[src/rtl/ysyx_22040386_lsu_if.sv]
// ysyx_22040386_lsu_if: execute-side op, memory request/response and write-back bundle of the LSU
interface ysyx_22040386_lsu_if #(
    parameter int ADDR_W = 64,
    parameter int DATA_W = 64
);
    logic              in_valid;
    logic              in_ready;
    logic              in_mem_rd;
    logic              in_mem_wr;
    logic [2:0]        in_funct3;
    logic [ADDR_W-1:0] in_addr;
    logic [DATA_W-1:0] in_wdata;
    logic              req_valid;
    logic              req_ready;
    logic              req_we;
    logic [ADDR_W-1:0] req_addr;
    logic [DATA_W-1:0] req_wdata;
    logic [7:0]        req_wmask;
    logic              resp_valid;
    logic [DATA_W-1:0] resp_rdata;
    logic              out_valid;
    logic              out_ready;
    logic [DATA_W-1:0] out_data;
    logic              out_misalign;
    modport master (
        input  in_valid, in_mem_rd, in_mem_wr, in_funct3, in_addr, in_wdata,
               req_ready, resp_valid, resp_rdata, out_ready,
        output in_ready, req_valid, req_we, req_addr, req_wdata, req_wmask,
               out_valid, out_data, out_misalign
    );
    modport slave (
        output in_valid, in_mem_rd, in_mem_wr, in_funct3, in_addr, in_wdata,
               req_ready, resp_valid, resp_rdata, out_ready,
        input  in_ready, req_valid, req_we, req_addr, req_wdata, req_wmask,
               out_valid, out_data, out_misalign
    );
endinterface

[src/rtl/ysyx_22040386_lsu.sv]
// ysyx_22040386_lsu: single-outstanding load/store unit with byte masking and load extension
module ysyx_22040386_lsu #(
    parameter int ADDR_W = 64,
    parameter int DATA_W = 64
) (
    input  logic                        clk,
    input  logic                        rst,
    ysyx_22040386_lsu_if.master         bus
);
    typedef enum logic [1:0] {IDLE, REQ, RESP, DONE} state_t;
    state_t            state_q;
    logic              req_valid_q, req_we_q, out_valid_q, out_mis_q;
    logic [ADDR_W-1:0] req_addr_q;
    logic [DATA_W-1:0] req_wdata_q, out_data_q, rdata_sh, load_d;
    logic [7:0]        req_wmask_q, mask_d;
    logic [2:0]        f3_q, off_q, off;
    logic [1:0]        size;
    logic              bad_d;
    always_comb begin
        off      = bus.in_addr[2:0];
        size     = bus.in_funct3[1:0];
        bad_d    = (bus.in_funct3 == 3'b111) | (bus.in_mem_wr & bus.in_funct3[2]) |
                   (size == 2'd1 ? off[0] : size == 2'd2 ? |off[1:0] : size == 2'd3 ? |off : 1'b0);
        mask_d   = (size == 2'd0 ? 8'h01 : size == 2'd1 ? 8'h03 : size == 2'd2 ? 8'h0F : 8'hFF) << off;
        rdata_sh = bus.resp_rdata >> {off_q, 3'b000};
        // funct3[2] selects zero extension
        load_d   = f3_q[1:0] == 2'd0 ? {{56{~f3_q[2] & rdata_sh[7]}}, rdata_sh[7:0]} :
                   f3_q[1:0] == 2'd1 ? {{48{~f3_q[2] & rdata_sh[15]}}, rdata_sh[15:0]} :
                   f3_q[1:0] == 2'd2 ? {{32{~f3_q[2] & rdata_sh[31]}}, rdata_sh[31:0]} : rdata_sh;
    end
    always_ff @(posedge clk or posedge rst) begin
        if (rst) begin
            state_q     <= IDLE;
            req_valid_q <= 1'b0;
            req_we_q    <= 1'b0;
            req_addr_q  <= '0;
            req_wdata_q <= '0;
            req_wmask_q <= '0;
            out_valid_q <= 1'b0;
            out_mis_q   <= 1'b0;
            out_data_q  <= '0;
            f3_q        <= '0;
            off_q       <= '0;
        end else begin
            case (state_q)
                IDLE: if (bus.in_valid) begin
                    f3_q        <= bus.in_funct3;
                    off_q       <= off;
                    req_we_q    <= bus.in_mem_wr;
                    req_addr_q  <= {bus.in_addr[ADDR_W-1:3], 3'b000};
                    req_wdata_q <= bus.in_wdata << {off, 3'b000};
                    req_wmask_q <= bus.in_mem_wr ? mask_d : 8'h00;
                    if (!(bus.in_mem_rd | bus.in_mem_wr)) begin
                        state_q     <= DONE;
                        out_valid_q <= 1'b1;
                        out_data_q  <= bus.in_addr;
                        out_mis_q   <= 1'b0;
                    end else if (bad_d) begin
                        state_q     <= DONE;
                        out_valid_q <= 1'b1;
                        out_data_q  <= '0;
                        out_mis_q   <= 1'b1;
                    end else begin
                        state_q     <= REQ;
                        req_valid_q <= 1'b1;
                    end
                end
                REQ: if (bus.req_ready) begin
                    state_q     <= RESP;
                    req_valid_q <= 1'b0;
                end
                RESP: if (bus.resp_valid) begin
                    state_q     <= DONE;
                    out_valid_q <= 1'b1;
                    out_data_q  <= req_we_q ? '0 : load_d;
                    out_mis_q   <= 1'b0;
                end
                DONE: if (bus.out_ready) begin
                    state_q     <= IDLE;
                    out_valid_q <= 1'b0;
                end
            endcase
        end
    end
    assign bus.in_ready     = state_q == IDLE;
    assign bus.req_valid    = req_valid_q;
    assign bus.req_we       = req_we_q;
    assign bus.req_addr     = req_addr_q;
    assign bus.req_wdata    = req_wdata_q;
    assign bus.req_wmask    = req_wmask_q;
    assign bus.out_valid    = out_valid_q;
    assign bus.out_data     = out_data_q;
    assign bus.out_misalign = out_mis_q;
endmodule

[src/flat_wrapper.sv]
// flat-port wrapper written by rule: the top's interface ports become plain ports
module ysyx_22040386_lsu_flat 
#(
    parameter int ADDR_W = 64,
    parameter int DATA_W = 64
)
  (clk, rst, bus_in_valid, bus_in_mem_rd, bus_in_mem_wr, bus_in_funct3, bus_in_addr, bus_in_wdata, bus_req_ready, bus_resp_valid, bus_resp_rdata, bus_out_ready, bus_in_ready, bus_req_valid, bus_req_we, bus_req_addr, bus_req_wdata, bus_req_wmask, bus_out_valid, bus_out_data, bus_out_misalign);
  ysyx_22040386_lsu_if #(.ADDR_W(ADDR_W), .DATA_W(DATA_W)) bus_i ();
  input  logic clk;
  input  logic rst;
  input wire logic [$bits(bus_i.in_valid)-1:0] bus_in_valid;
  input wire logic [$bits(bus_i.in_mem_rd)-1:0] bus_in_mem_rd;
  input wire logic [$bits(bus_i.in_mem_wr)-1:0] bus_in_mem_wr;
  input wire logic [$bits(bus_i.in_funct3)-1:0] bus_in_funct3;
  input wire logic [$bits(bus_i.in_addr)-1:0] bus_in_addr;
  input wire logic [$bits(bus_i.in_wdata)-1:0] bus_in_wdata;
  input wire logic [$bits(bus_i.req_ready)-1:0] bus_req_ready;
  input wire logic [$bits(bus_i.resp_valid)-1:0] bus_resp_valid;
  input wire logic [$bits(bus_i.resp_rdata)-1:0] bus_resp_rdata;
  input wire logic [$bits(bus_i.out_ready)-1:0] bus_out_ready;
  output wire logic [$bits(bus_i.in_ready)-1:0] bus_in_ready;
  output wire logic [$bits(bus_i.req_valid)-1:0] bus_req_valid;
  output wire logic [$bits(bus_i.req_we)-1:0] bus_req_we;
  output wire logic [$bits(bus_i.req_addr)-1:0] bus_req_addr;
  output wire logic [$bits(bus_i.req_wdata)-1:0] bus_req_wdata;
  output wire logic [$bits(bus_i.req_wmask)-1:0] bus_req_wmask;
  output wire logic [$bits(bus_i.out_valid)-1:0] bus_out_valid;
  output wire logic [$bits(bus_i.out_data)-1:0] bus_out_data;
  output wire logic [$bits(bus_i.out_misalign)-1:0] bus_out_misalign;
  assign bus_i.in_valid = bus_in_valid;
  assign bus_i.in_mem_rd = bus_in_mem_rd;
  assign bus_i.in_mem_wr = bus_in_mem_wr;
  assign bus_i.in_funct3 = bus_in_funct3;
  assign bus_i.in_addr = bus_in_addr;
  assign bus_i.in_wdata = bus_in_wdata;
  assign bus_i.req_ready = bus_req_ready;
  assign bus_i.resp_valid = bus_resp_valid;
  assign bus_i.resp_rdata = bus_resp_rdata;
  assign bus_i.out_ready = bus_out_ready;
  assign bus_in_ready = bus_i.in_ready;
  assign bus_req_valid = bus_i.req_valid;
  assign bus_req_we = bus_i.req_we;
  assign bus_req_addr = bus_i.req_addr;
  assign bus_req_wdata = bus_i.req_wdata;
  assign bus_req_wmask = bus_i.req_wmask;
  assign bus_out_valid = bus_i.out_valid;
  assign bus_out_data = bus_i.out_data;
  assign bus_out_misalign = bus_i.out_misalign;
  ysyx_22040386_lsu #(.ADDR_W(ADDR_W), .DATA_W(DATA_W)) u_core (.clk(clk), .rst(rst), .bus(bus_i));
endmodule
[config.mk]
export PLATFORM = asap7
export DESIGN_NAME = ysyx_22040386_lsu_flat
export DESIGN_NICKNAME = d
export VERILOG_FILES = /design/src/rtl/ysyx_22040386_lsu_if.sv /design/src/rtl/ysyx_22040386_lsu.sv /design/src/flat_wrapper.sv
export SDC_FILE = /design/constraint.sdc
export NUM_CORES = 1
export LEC_CHECK = 0
export ABC_AREA = 0
export CAP_MARGIN = 0
export CORE_ASPECT_RATIO = 1.1
export CORE_MARGIN = 1
export CORE_UTILIZATION = 55
export CORNER = TC
export CTS_CLUSTER_SIZE = 24
export DETAILED_ROUTE_END_ITERATION = 7
export DONT_BUFFER_PORTS = 1
export GPL_TIMING_DRIVEN = 0
export PLACE_DENSITY = 0.79
export SKIP_CTS_REPAIR_TIMING = 1
export SYNTH_ARGS = -nofsm -noshare
export SYNTH_HDL_FRONTEND = slang
export SYNTH_SLANG_ARGS = --single-unit
[constraint.sdc]
# times in ps, capacitances in fF
create_clock -name clk -period 840 [get_ports clk]
set_input_delay 126 -clock clk [delete_from_list [all_inputs] [get_ports clk]]
set_output_delay 126 -clock clk [all_outputs]
set_load 3 [all_outputs]
**Word-level counts from Yosys, hierarchy flattened**

Cells that the tools add are included.

- Bits of input ports: 203
- Logic and storage cells: 89
- Register bits: 209

- Bitwise logic cells: 8
- Shifts and indexed selects: 3
- Reductions and logical operators: 13
- Muxes and demuxes: 38
- Equality and inequality tests: 16

Operator list:

| operator | count |
|---|---|
| two-way mux 64 bit | 8 |
| one-hot mux 64 bit (2 select lines) | 1 |
| left shift 64 x 6 -> 64 bit | 1 |
| right shift 64 x 6 -> 64 bit | 1 |
| two-way mux 8 bit | 4 |
| two-way mux 1 bit | 15 |
| two-way mux 2 bit | 6 |
| == test 2 bit, second input constant | 5 |
| inequality test 2 bit, second input constant | 5 |
| AND reduction 5 bit | 2 |
| one-hot mux 2 bit (4 select lines) | 1 |
| AND reduction 4 bit | 2 |
| left shift 8 x 3 -> 8 bit | 1 |
| == test 2 x 1 -> 1 bit, second input constant | 3 |
| zero test 2 bit | 3 |
| AND 1 bit | 4 |
| one-hot mux 1 bit (2 select lines) | 2 |
| nonzero test 2 bit | 2 |
| == test 3 bit, second input constant | 1 |
| inequality test 3 x 2 -> 1 bit, second input constant | 1 |
| OR 1 bit | 3 |
| one-hot mux 1 bit (3 select lines) | 1 |
| nonzero test 3 bit | 1 |
| OR reduction 3 bit | 1 |
| 4 further kinds | 4 |

**Depth between registers and ports, before layout**

Gate-level depths: netlist of the first run.

- Depth after elaboration: 9
- Gate-level depth with buffers: 10
- Mapped depth without buffers: 6

**Worst setup path before layout of the first run**

Ideal clock, no wire load.

- Kind: in2reg
- Start: input bus_in_addr[0]
- End: register u_core.out_data_q[56] (netlist: u_core.bus.out_data[56])
- Arrival time: 343.5 ps
- Stages: 8
- Required time: 821.0 ps
- Path slack: 477.5 ps
- Path through: BUFx2 OAI21x1 NAND3x1 AO221x2 NAND3x2 BUFx2 AO21x1 OA31x2

- Cells in the longest elaborated chain, start to end: 7
- Elaborated cells on any way between the ends: 8

Ends and longest elaborated chain:

| what | line | RTL |
|---|---|---|
| from (decl) | flat_wrapper.sv:15 | `input wire logic [$bits(bus_i.in_addr)-1:0] bus_in_addr;` |
| OR reduction 3 bit | ysyx_22040386_lsu.sv:23 | `(size == 2'd1 ? off[0] : size == 2'd2 ? \|off[1:0] : size == 2'd3 ? \|off : 1'b0);` |
| two-way mux 1 bit (2 in series) | ysyx_22040386_lsu.sv:23 |  |
| two-way mux 1 bit * | ysyx_22040386_lsu.sv:23 |  |
| OR 1 bit * | ysyx_22040386_lsu.sv:22 | `bad_d = (bus.in_funct3 == 3'b111) \| (bus.in_mem_wr & bus.in_funct3[2]) \|` |
| inequality test 3 x 2 -> 1 bit (no line) * | - |  |
| AND reduction 4 bit (no line) * | - |  |
| to (signal assigned) | ysyx_22040386_lsu.sv:56 | `out_data_q <= bus.in_addr;` |
| to (signal assigned) | ysyx_22040386_lsu.sv:75 | `out_data_q <= req_we_q ? '0 : load_d;` |
| to (decl) | ysyx_22040386_lsu.sv:14 | `logic [DATA_W-1:0] req_wdata_q, out_data_q, rdata_sh, load_d;` |

Mark *: on every way between the ends. The rest lies on a longest branch, timed or not.
A chain may end at the register's enable or synchronous reset.

**Worst setup path after layout of the first run**

- Start: register u_core.state_q[1]
- End: register u_core.off_q[2]

- Cells in the longest elaborated chain, start to end: 2

Ends and longest elaborated chain:

| what | line | RTL |
|---|---|---|
| from (decl) | ysyx_22040386_lsu.sv:11 | `state_t state_q;` |
| from (signal assigned) | ysyx_22040386_lsu.sv:33 | `state_q <= IDLE;` |
| from (signal assigned) | ysyx_22040386_lsu.sv:54 | `state_q <= DONE;` |
| from (signal assigned) | ysyx_22040386_lsu.sv:59 | `state_q <= DONE;` |
| zero test 2 bit | ysyx_22040386_lsu.sv:45 | `case (state_q)` |
| AND reduction 2 bit (no line) | - |  |
| to (signal assigned) | ysyx_22040386_lsu.sv:43 | `off_q <= '0;` |
| to (signal assigned) | ysyx_22040386_lsu.sv:48 | `off_q <= off;` |
| to (decl) | ysyx_22040386_lsu.sv:16 | `logic [2:0] f3_q, off_q, off;` |

No other way between the ends.

==> results.json, run 1 <==
{
  "max_freq_mhz": 2880,
  "critPathKind": "reg -> reg",
  "synthArstFlopShare": 1.00,
  "n_antenna_cell": 0,
  "nNetsFinal": 2110,
  "cts_tree": "done",
  "critPathBufInv": 3,
  "synth-seq-cells": 209,
  "period_share": 0.413,
  "final_cells": 2071,
  "slowest_delay_ps": 63,
  "cpMostUsedCell": "BUFx2",
  "fin_total_pwr_mw": 1.91,
  "cts_buffers": 26,
  "initial_core_util": 0.554,
  "wl_per_cell_um": 3.17,
  "nFillCells": 2064,
  "die_h_um": 22.6,
  "power_density_nw_per_um2": 8190,
  "end_kind": "register",
  "htree_levels": 1,
  "yosys_most_used_dff": "DFFASRHQNx1",
  "ys_types": 39,
  "crit_family": "buffers and inverters",
  "dpl.hpwl_mm": 5.28,
  "final_antenna_net_count": 0,
  "p_leak_nw": 165,
  "crit_chain": "BUFx3, AND3x1, BUFx2, BUFx2, NAND2x1, OA21x2",
  "status": "complete, no violations",
  "ctsLongestPathBuffers": 3,
  "vias": 17400,
  "core_um2": 383,
  "finalClockSkew_ps": 6.96,
  "track_usage": 0.162,
  "clk_latency_ps": 102,
  "worstMarginPinSlew_ps": 118,
  "drv_slew": 0,
  "area_growth_pct": 9.98,
  "drtIter0Drc": 538,
  "path_max_fanout": 10,
  "die_w_um": 20.7,
  "io_buffers": 0,
  "pin_count": 408,
  "grt_pass1_wl_mm": 9.31,
  "yosys_warnings": 1,
  "final-hold-violation-count": 0,
  "dp.cells": 2031,
  "drt_wl_total_mm": 6.57,
  "first_pass_iters": 4,
  "cts-root-buf": "BUFx4",
  "synth_area_um2": 212,
  "path_clk_slew_ps": 15,
  "peakVddDrop_uv": 2380,
  "die_area_um2": 469,
  "synthCells": 1665,
  "cts_sinks": 209,
  "grt_pass1_vias": 15500,
  "rsz0062_at_grt": "no",
  "slew_headroom": 0.631,
  "via_per_inst": 8.41,
  "gp_congestion": 0.657,
  "slowest_stage": "NAND2x1",
  "row_count": 76,
  "grt.overflow.total": 0,
  "layout-drive-gt1-share": 0.354,
  "grt_max_degree": 60,
  "hold_path.class": "in -> async",
  "worstPathRequired_ps": 921,
  "final.min_clock_period_ps": 347,
  "arrival_ps": 428,
  "drv_cap": 0,
  "setup_violations": 0,
  "drc": 0,
  "ys_seq_area_frac": 0.373,
  "syn_area_per_cell_um2": 0.127,
  "cp-start-kind": "register"
}
[layout by cell type, fill, tap and decap left out, drive strengths merged, types with 7 or more instances in the layout]
master / Yosys / layout
OR2: 80 / 80
AO221: 56 / 56
AO211: 9 / 9
OR3: 38 / 38
AOI21: 60 / 60
AO32: 16 / 16
AO22: 26 / 26
INV: 270 / 271
AND2: 127 / 127
AND3: 52 / 52
OR4: 24 / 24
BUF: 143 / 186
AOI211: 7 / 7
OA21: 137 / 137
OA31: 8 / 8
OA211: 121 / 121
OAI22: 17 / 17
DFFASRHQN: 209 / 209
NOR2: 10 / 10
AO21: 100 / 100
NAND2: 116 / 116
TIEHI: 1 / 209
OAI21: 22 / 22
[worst reg2reg max path, stage by stage, from the launching register on]
cell	delay, ps
DFFASRHQNx1	56
BUFx3	29
AND3x1	40
BUFx2	52
BUFx2	48
NAND2x1	65
OA21x2	38
[power breakdown]
part	leakage (nW)	internal (mW)	switching (mW)
clock	7.73	0.129	0.105
sequential	36.0	0.492	0.0676
combinational	121	0.476	0.643
total	165	1.10	0.815
[area by class of cell]
type | count | area [um2] | share of cell area
tie | 212 | 9.27 | 0.0397
timing repair buffer | 4 | 1.63 | 0.00700
tap | 152 | 4.43 | 0.0190
sequential | 209 | 79.2 | 0.339
clock buffer | 39 | 5.82 | 0.0249
inverter | 270 | 11.9 | 0.0512
buffer | 143 | 11.6 | 0.0499
multi-input combinational | 1041 | 109 | 0.469
clock inverter | 1 | 0.0729 | 0.000312
[sequential cells by signal (all words and copies together), names as in the netlist]
signal and flops:
u_core.bus.out_data 64, u_core.off_q 3, u_core.bus.req_we 1, u_core.bus.req_addr 61, u_core.state_q 2, u_core.bus.out_valid 1, u_core.bus.req_valid 1, u_core.f3_q 3
u_core.bus.req_wdata 64, u_core.bus.out_misalign 1, u_core.bus.req_wmask 8
[cell usage after synthesis, drive strengths merged, types with 3 or more instances]
master,number,share of area
INV,270,0.056
AND5,3,0.0025
OA211,121,0.067
AND3,52,0.022
OAI22,17,0.012
BUF,143,0.055
AO21,100,0.041
AOI211,7,0.0058
DFFASRHQN,209,0.37
AOI21,60,0.033
OA31,8,0.0082
AO22,26,0.016
AO221,56,0.039
OR3,38,0.016
AOI22,6,0.0041
AND2,127,0.053
OA21,137,0.066
OR4,24,0.012
AO211,9,0.0099
AO32,16,0.0088
NOR2,10,0.0041
NAND2,116,0.048
OR2,80,0.033
OAI21,22,0.012
[worst paths after layout]
check                      depth (start not counted)                       end                     start  slack, ps
max                                                6           u_core.off_q[2]         u_core.state_q[1]        493
min                                                1   u_core.bus.req_addr[58]                       rst         14
max reg2reg                                        6           u_core.off_q[2]         u_core.state_q[1]        493
min reg2reg                                        1  u_core.bus.req_wdata[34]  u_core.bus.req_wdata[34]         57
max in group asynchronous                          3   u_core.bus.req_addr[13]                       rst        690
min in group clk                                   1   u_core.bus.req_wdata[1]           bus_in_wdata[1]         29
[metal layers]
| layer | wire length [um] | global-route usage | up-vias |
|---|---|---|---|
| M3 | 3160 | 0.341 | 1848 |
| M1 | - | - | 5941 |
| M7 | 2 | 0 | - |
| M4 | 1110 | 0.0802 | 398 |
| M2 | 1790 | 0.307 | 9229 |
| M6 | 0 | 0 | 2 |
| M5 | 499 | 0.0674 | 6 |
[cell families (layout without fill, tap and decap cells)]
kind of cell,after synthesis,in the layout,share of synthesized area
compound gates,587,587,0.323
buf+inv,413,457,0.111
other cells,2,212,0.000412
simple gates,454,454,0.192
flops,209,209,0.373
[through the flow]
stage / utilization / cell area, um2 / TNS (ps) / hold WS [ps] / worst slack, ps
finish: 0.609 / 233 / 0 / 13.9 / 493
global route: 0.609 / 233 / 0 / 7.45 / 488
detailed placement: 0.593 / 228 / 0 / 57.1 / 436
CTS: 0.609 / 233 / 0 / 13.2 / 496
global placement: 0.589 / 226 / -328 / 57.3 / -6.86
floorplan: - / 221 / 0 / 55.1 / 140
(Power assumes the default switching activity.)
==> run 2: changes to the inputs <==
PLACE_DENSITY = 0.82   (was 0.79)
clock period = 300 ps   (was 840 ps; I/O delays follow)
==> results.json, run 2 (synthesis gave the netlist of run 1 again) <==
{
  "clk_latency_ps": 103,
  "gp_congestion": 0.653,
  "drt_wl_total_mm": 7.33,
  "arrival_ps": 425,
  "setup_violations": 64,
  "wl_m2_mm": 1.80,
  "wl_per_cell_um": 2.98,
  "htree_levels": 1,
  "drtIter0Drc": 632,
  "utilization": 0.688,
  "worstPathRequired_ps": 396,
  "die_area_um2": 469,
  "final_common_cell": "BUFx2",
  "finalClockSkew_ps": 10.0,
  "final_cells": 2463,
  "m3_wirelength_mm": 3.56,
  "io_buffers": 0,
  "peakVddDrop_uv": 6000,
  "p_leak_nw": 196,
  "row_count": 76,
  "cts-root-buf": "BUFx4",
  "grt_pass1_vias": 15600,
  "nNetsFinal": 2504,
  "status": "finished, violations left",
  "track_usage": 0.162,
  "slew_headroom": 0.448,
  "via_per_inst": 8.07,
  "slowest_delay_ps": 60,
  "grt_pass1_wl_mm": 9.30,
  "cts_tree": "done",
  "violations": "setup timing",
  "hold_path.class": "in -> reg",
  "max_freq_mhz": 3040,
  "fin_total_pwr_mw": 5.66,
  "die_w_um": 20.7,
  "nFillCells": 1729,
  "initial_core_util": 0.554,
  "worstMarginPinSlew_ps": 177,
  "pin_count": 408,
  "layout-drive-gt1-share": 0.465,
  "power_density_nw_per_um2": 21500,
  "dpl.hpwl_mm": 5.26,
  "final-hold-violation-count": 0,
  "path_max_fanout": 10,
  "vias": 19900,
  "n_antenna_cell": 0,
  "wl_m4_mm": 1.32,
  "ctsLongestPathBuffers": 3,
  "dp.cells": 2029,
  "grt.overflow.total": 0,
  "period_share": 1.10,
  "area_growth_pct": 24.2,
  "slowest_stage": "DFFASRHQNx1",
  "setup_ws_ps": -28.6,
  "grt_max_degree": 87,
  "path_clk_slew_ps": 16,
  "cts_sinks": 209,
  "die_h_um": 22.6,
  "cp-start-kind": "register",
  "drv_slew": 0,
  "final_antenna_net_count": 0,
  "final.min_clock_period_ps": 329,
  "crit_chain": "BUFx6f, AND2x2, AO21x2, AO211x2, AND5x2, BUFx3, BUFx6f, OR4x1, OA211x2",
  "hold_slack_ps": 3.74,
  "drc": 0,
  "cts_buffers": 26,
  "critPathKind": "reg -> reg",
  "cpMostUsedCell": "BUFx6f",
  "drv_cap": 0,
  "rsz0062_at_grt": "yes",
  "core_um2": 383,
  "end_kind": "register",
  "first_pass_iters": 5,
  "final_cell_mix": "477 x BUFx2, 266 x INVx1, 209 x DFFASRHQNx1, 209 x TIEHIx1, 137 x OA21x2"
}
==> run 2: final cells by class <==
cell class,count,area (um2),share of cell area
multi-input combinational,1042,110,0.416
sequential,209,79.2,0.300
timing repair buffer,398,30.0,0.114
buffer,142,13.2,0.0501
inverter,270,12.0,0.0455
tie,212,9.27,0.0352
clock buffer,37,5.60,0.0212
tap,152,4.43,0.0168
clock inverter,1,0.102,0.000387
==> run 2: critical path: cells and delay by family, from the launching register on <==
kind	cells	cell delay (ps)
compound gates	3	89
simple gates	3	98
buf+inv	3	71
flops	1	60
==> run 2: power breakdown <==
group	total (mW)	switching [mW]	internal [mW]
combinational	3.44	1.91	1.53
clock	0.649	0.299	0.350
sequential	1.58	0.200	1.38
total	5.66	2.41	3.26
==> run 2: final timing paths <==
check	start	endpoint	slack, ps	depth (start not counted)
setup / recovery	u_core.off_q[1]	u_core.bus.out_data[33]	-29	9
max in group asynchronous	rst	u_core.bus.out_data[12]	225	5
setup reg to reg	u_core.off_q[1]	u_core.bus.out_data[33]	-29	9
hold / removal	bus_in_wdata[46]	u_core.bus.req_wdata[62]	4	5
min in group asynchronous	rst	u_core.bus.req_wmask[6]	6	5
hold reg to reg	u_core.bus.req_wdata[18]	u_core.bus.req_wdata[18]	56	1
==> run 2: metal layers <==
| layer | track usage | vias to the layer above | share of wire |
|---|---|---|---|
| M3 | 0.330 | 2400 | 0.49 |
| M5 | 0.0810 | 11 | 0.087 |
| M4 | 0.0776 | 500 | 0.18 |
| M6 | 0 | 3 | 0.0011 |
| M1 | - | 6729 | - |
| M7 | 0 | - | 0.00027 |
| M2 | 0.308 | 10200 | 0.25 |
==> run 2: per-stage QoR <==
step / worst slack, ps / TNS (ps) / area (um2)
after floorplan: 1.45 / 0 / 221
after global placement: -34.5 / -1911 / 226
after detailed placement: -35.5 / -2145 / 227
after CTS: -40.5 / -2422 / 232
after global routing: -32.4 / -1424 / 264
final: -28.6 / -1164 / 264
==> run 3: changes to the inputs <==
PLACE_DENSITY = 0.79   (was 0.82)
clock period = 390 ps   (was 300 ps; I/O delays follow)
==> results.json, run 3 (synthesis gave the netlist of run 1 again) <==
{
  "max_freq_mhz": 2790,
  "nNetsFinal": 2387,
  "cts_tree": "done",
  "final_common_cell": "BUFx2",
  "track_usage": 0.163,
  "combPwrFrac": 0.597,
  "setup_violations": 0,
  "crit_chain": "BUFx3, AND3x1, BUFx2, BUFx2, NAND2x1, OAI22x1, BUFx2",
  "slew_headroom": 0.498,
  "min_path_cells": 4,
  "setup-tns-final_ps": 0,
  "setup_ws_ps": 31.1,
  "pre_cts_slack_ps": 52.7,
  "hold_path.class": "in -> reg",
  "area_growth_pct": 19.7,
  "via_per_inst": 8.12,
  "internal_power_mw": 2.55,
  "path_clk_slew_ps": 17,
  "p_leak_nw": 185,
  "period_share": 0.920,
  "grt_max_degree": 76,
  "htree_levels": 1,
  "cp-start-kind": "register",
  "rr_endpoint": "u_core.bus.req_wdata[16]",
  "ctsLongestPathBuffers": 3,
  "grt.overflow.total": 0,
  "path_max_fanout": 10,
  "worstPathRequired_ps": 471,
  "hold_slack_ps": 4.31,
  "end_kind": "register",
  "cpMostUsedCell": "BUFx2",
  "io_buffers": 0,
  "min_to": "u_core.bus.req_wdata[29]",
  "layout-drive-gt1-share": 0.437,
  "switching_share": 0.420,
  "drv_cap": 0,
  "nFillCells": 1869,
  "cts_buffers": 25,
  "final-hold-violation-count": 0,
  "p_switching_mw": 1.85,
  "clk_latency_ps": 102,
  "p_clk_frac": 0.127,
  "worstMarginPinSlew_ps": 161,
  "pin_count": 408,
  "arrival_ps": 440,
  "peakVddDrop_uv": 4610,
  "drv_slew": 0,
  "grt_pass1_vias": 15500,
  "seqPwrFrac": 0.275,
  "slowest_stage": "DFFASRHQNx1",
  "wl_per_cell_um": 3.02,
  "grt_pass1_wl_mm": 9.37,
  "gp_congestion": 0.656,
  "worstHoldStart": "bus_in_wdata[29]",
  "final_antenna_net_count": 0,
  "fin_total_pwr_mw": 4.40,
  "status": "complete, no violations",
  "first_pass_iters": 6,
  "n_antenna_cell": 0,
  "cts_sinks": 209,
  "drtIter0Drc": 593,
  "final_cell_mix": "401 x BUFx2, 266 x INVx1, 209 x DFFASRHQNx1, 209 x TIEHIx1, 137 x OA21x2",
  "utilization": 0.663,
  "die_h_um": 22.6,
  "slowest_delay_ps": 55,
  "vias": 19100,
  "dpl.hpwl_mm": 5.29,
  "worst_r2r_path_depth": 7,
  "reg2reg_from": "u_core.state_q[1]",
  "drt_wl_total_mm": 7.11,
  "initial_core_util": 0.554,
  "cts-root-buf": "BUFx4",
  "row_count": 76,
  "rsz0062_at_grt": "no",
  "final.min_clock_period_ps": 359,
  "finalClockSkew_ps": 8.61,
  "rrSetupSlack_ps": 31,
  "core_um2": 383,
  "die_w_um": 20.7,
  "die_area_um2": 469,
  "power_density_nw_per_um2": 17300,
  "critPathKind": "reg -> reg",
  "drc": 0
}
run 3: changes by cell type in the layout (fill, tap and decap cells not counted), sizes merged:
cell | before | now
AOI21 | 61 | 60
BUF | 577 | 467
run 3: final cells by class:
| class | count | area [um2] | area share |
|---|---|---|---|
| Clock buffer | 42 | 6.74 | 0.0265 |
| Clock inverter | 1 | 0.0729 | 0.000287 |
| Inverter | 270 | 12.0 | 0.0471 |
| Tie cell | 212 | 9.27 | 0.0365 |
| Sequential cell | 209 | 79.2 | 0.312 |
| Buffer | 143 | 11.6 | 0.0458 |
| Multi-Input combinational cell | 1041 | 109 | 0.430 |
| Timing Repair Buffer | 282 | 21.4 | 0.0842 |
| Tap cell | 152 | 4.43 | 0.0174 |
run 3: routing by layer:
layer,track usage,share of wire,routed length (um),vias up
M1,-,-,-,6499
M2,0.310,0.26,1840,9972
M3,0.342,0.50,3530,2174
M4,0.0782,0.17,1220,453
M5,0.0689,0.070,500,3
M6,0,0,0,5
M7,0.00168,0.0011,8,-
run 3: power by group through the flow:
stage / Combinational, mW / Sequential [mW] / Clock [mW]
5_1_grt: 2.71 / 1.22 / 0.581
3_3_place_gp: 2.36 / 1.22 / 0
4_1_cts: 2.39 / 1.20 / 0.559
3_5_place_dp: 2.38 / 1.22 / 0
2_1_floorplan: 2.08 / 1.20 / 0
6_report: 2.63 / 1.21 / 0.561
run 3: worst max-delay path: cells and delay by family (launching register included):
family / cells / cell delay [ps]
compound gates: 1 / 26
flops: 1 / 55
simple gates: 2 / 100
buf+inv: 4 / 152
run 3: metrics by stage:
stage	instance area, um2	std cells
CTS	234	2072
floorplan	221	1875
global route	254	2352
finish	254	2352
global placement	226	2027
detailed placement	227	2029
run 3: worst max-delay path by stage:
| stage | end | slack (ps) | depth (start not counted) | startpoint |
|---|---|---|---|---|
| after CTS | u_core.off_q[2] | 49 | 6 | u_core.state_q[0] |
| after global routing | u_core.bus.req_wdata[16] | 22 | 7 | u_core.state_q[0] |
| after detailed placement | u_core.bus.req_wdata[49] | 53 | 7 | bus_in_addr[0] |
| final | u_core.bus.req_wdata[16] | 31 | 7 | u_core.state_q[1] |
| after global placement | u_core.bus.req_addr[13] | -33 | 1 | rst |
| after floorplan | u_core.bus.out_data[0] | 53 | 1 | rst |
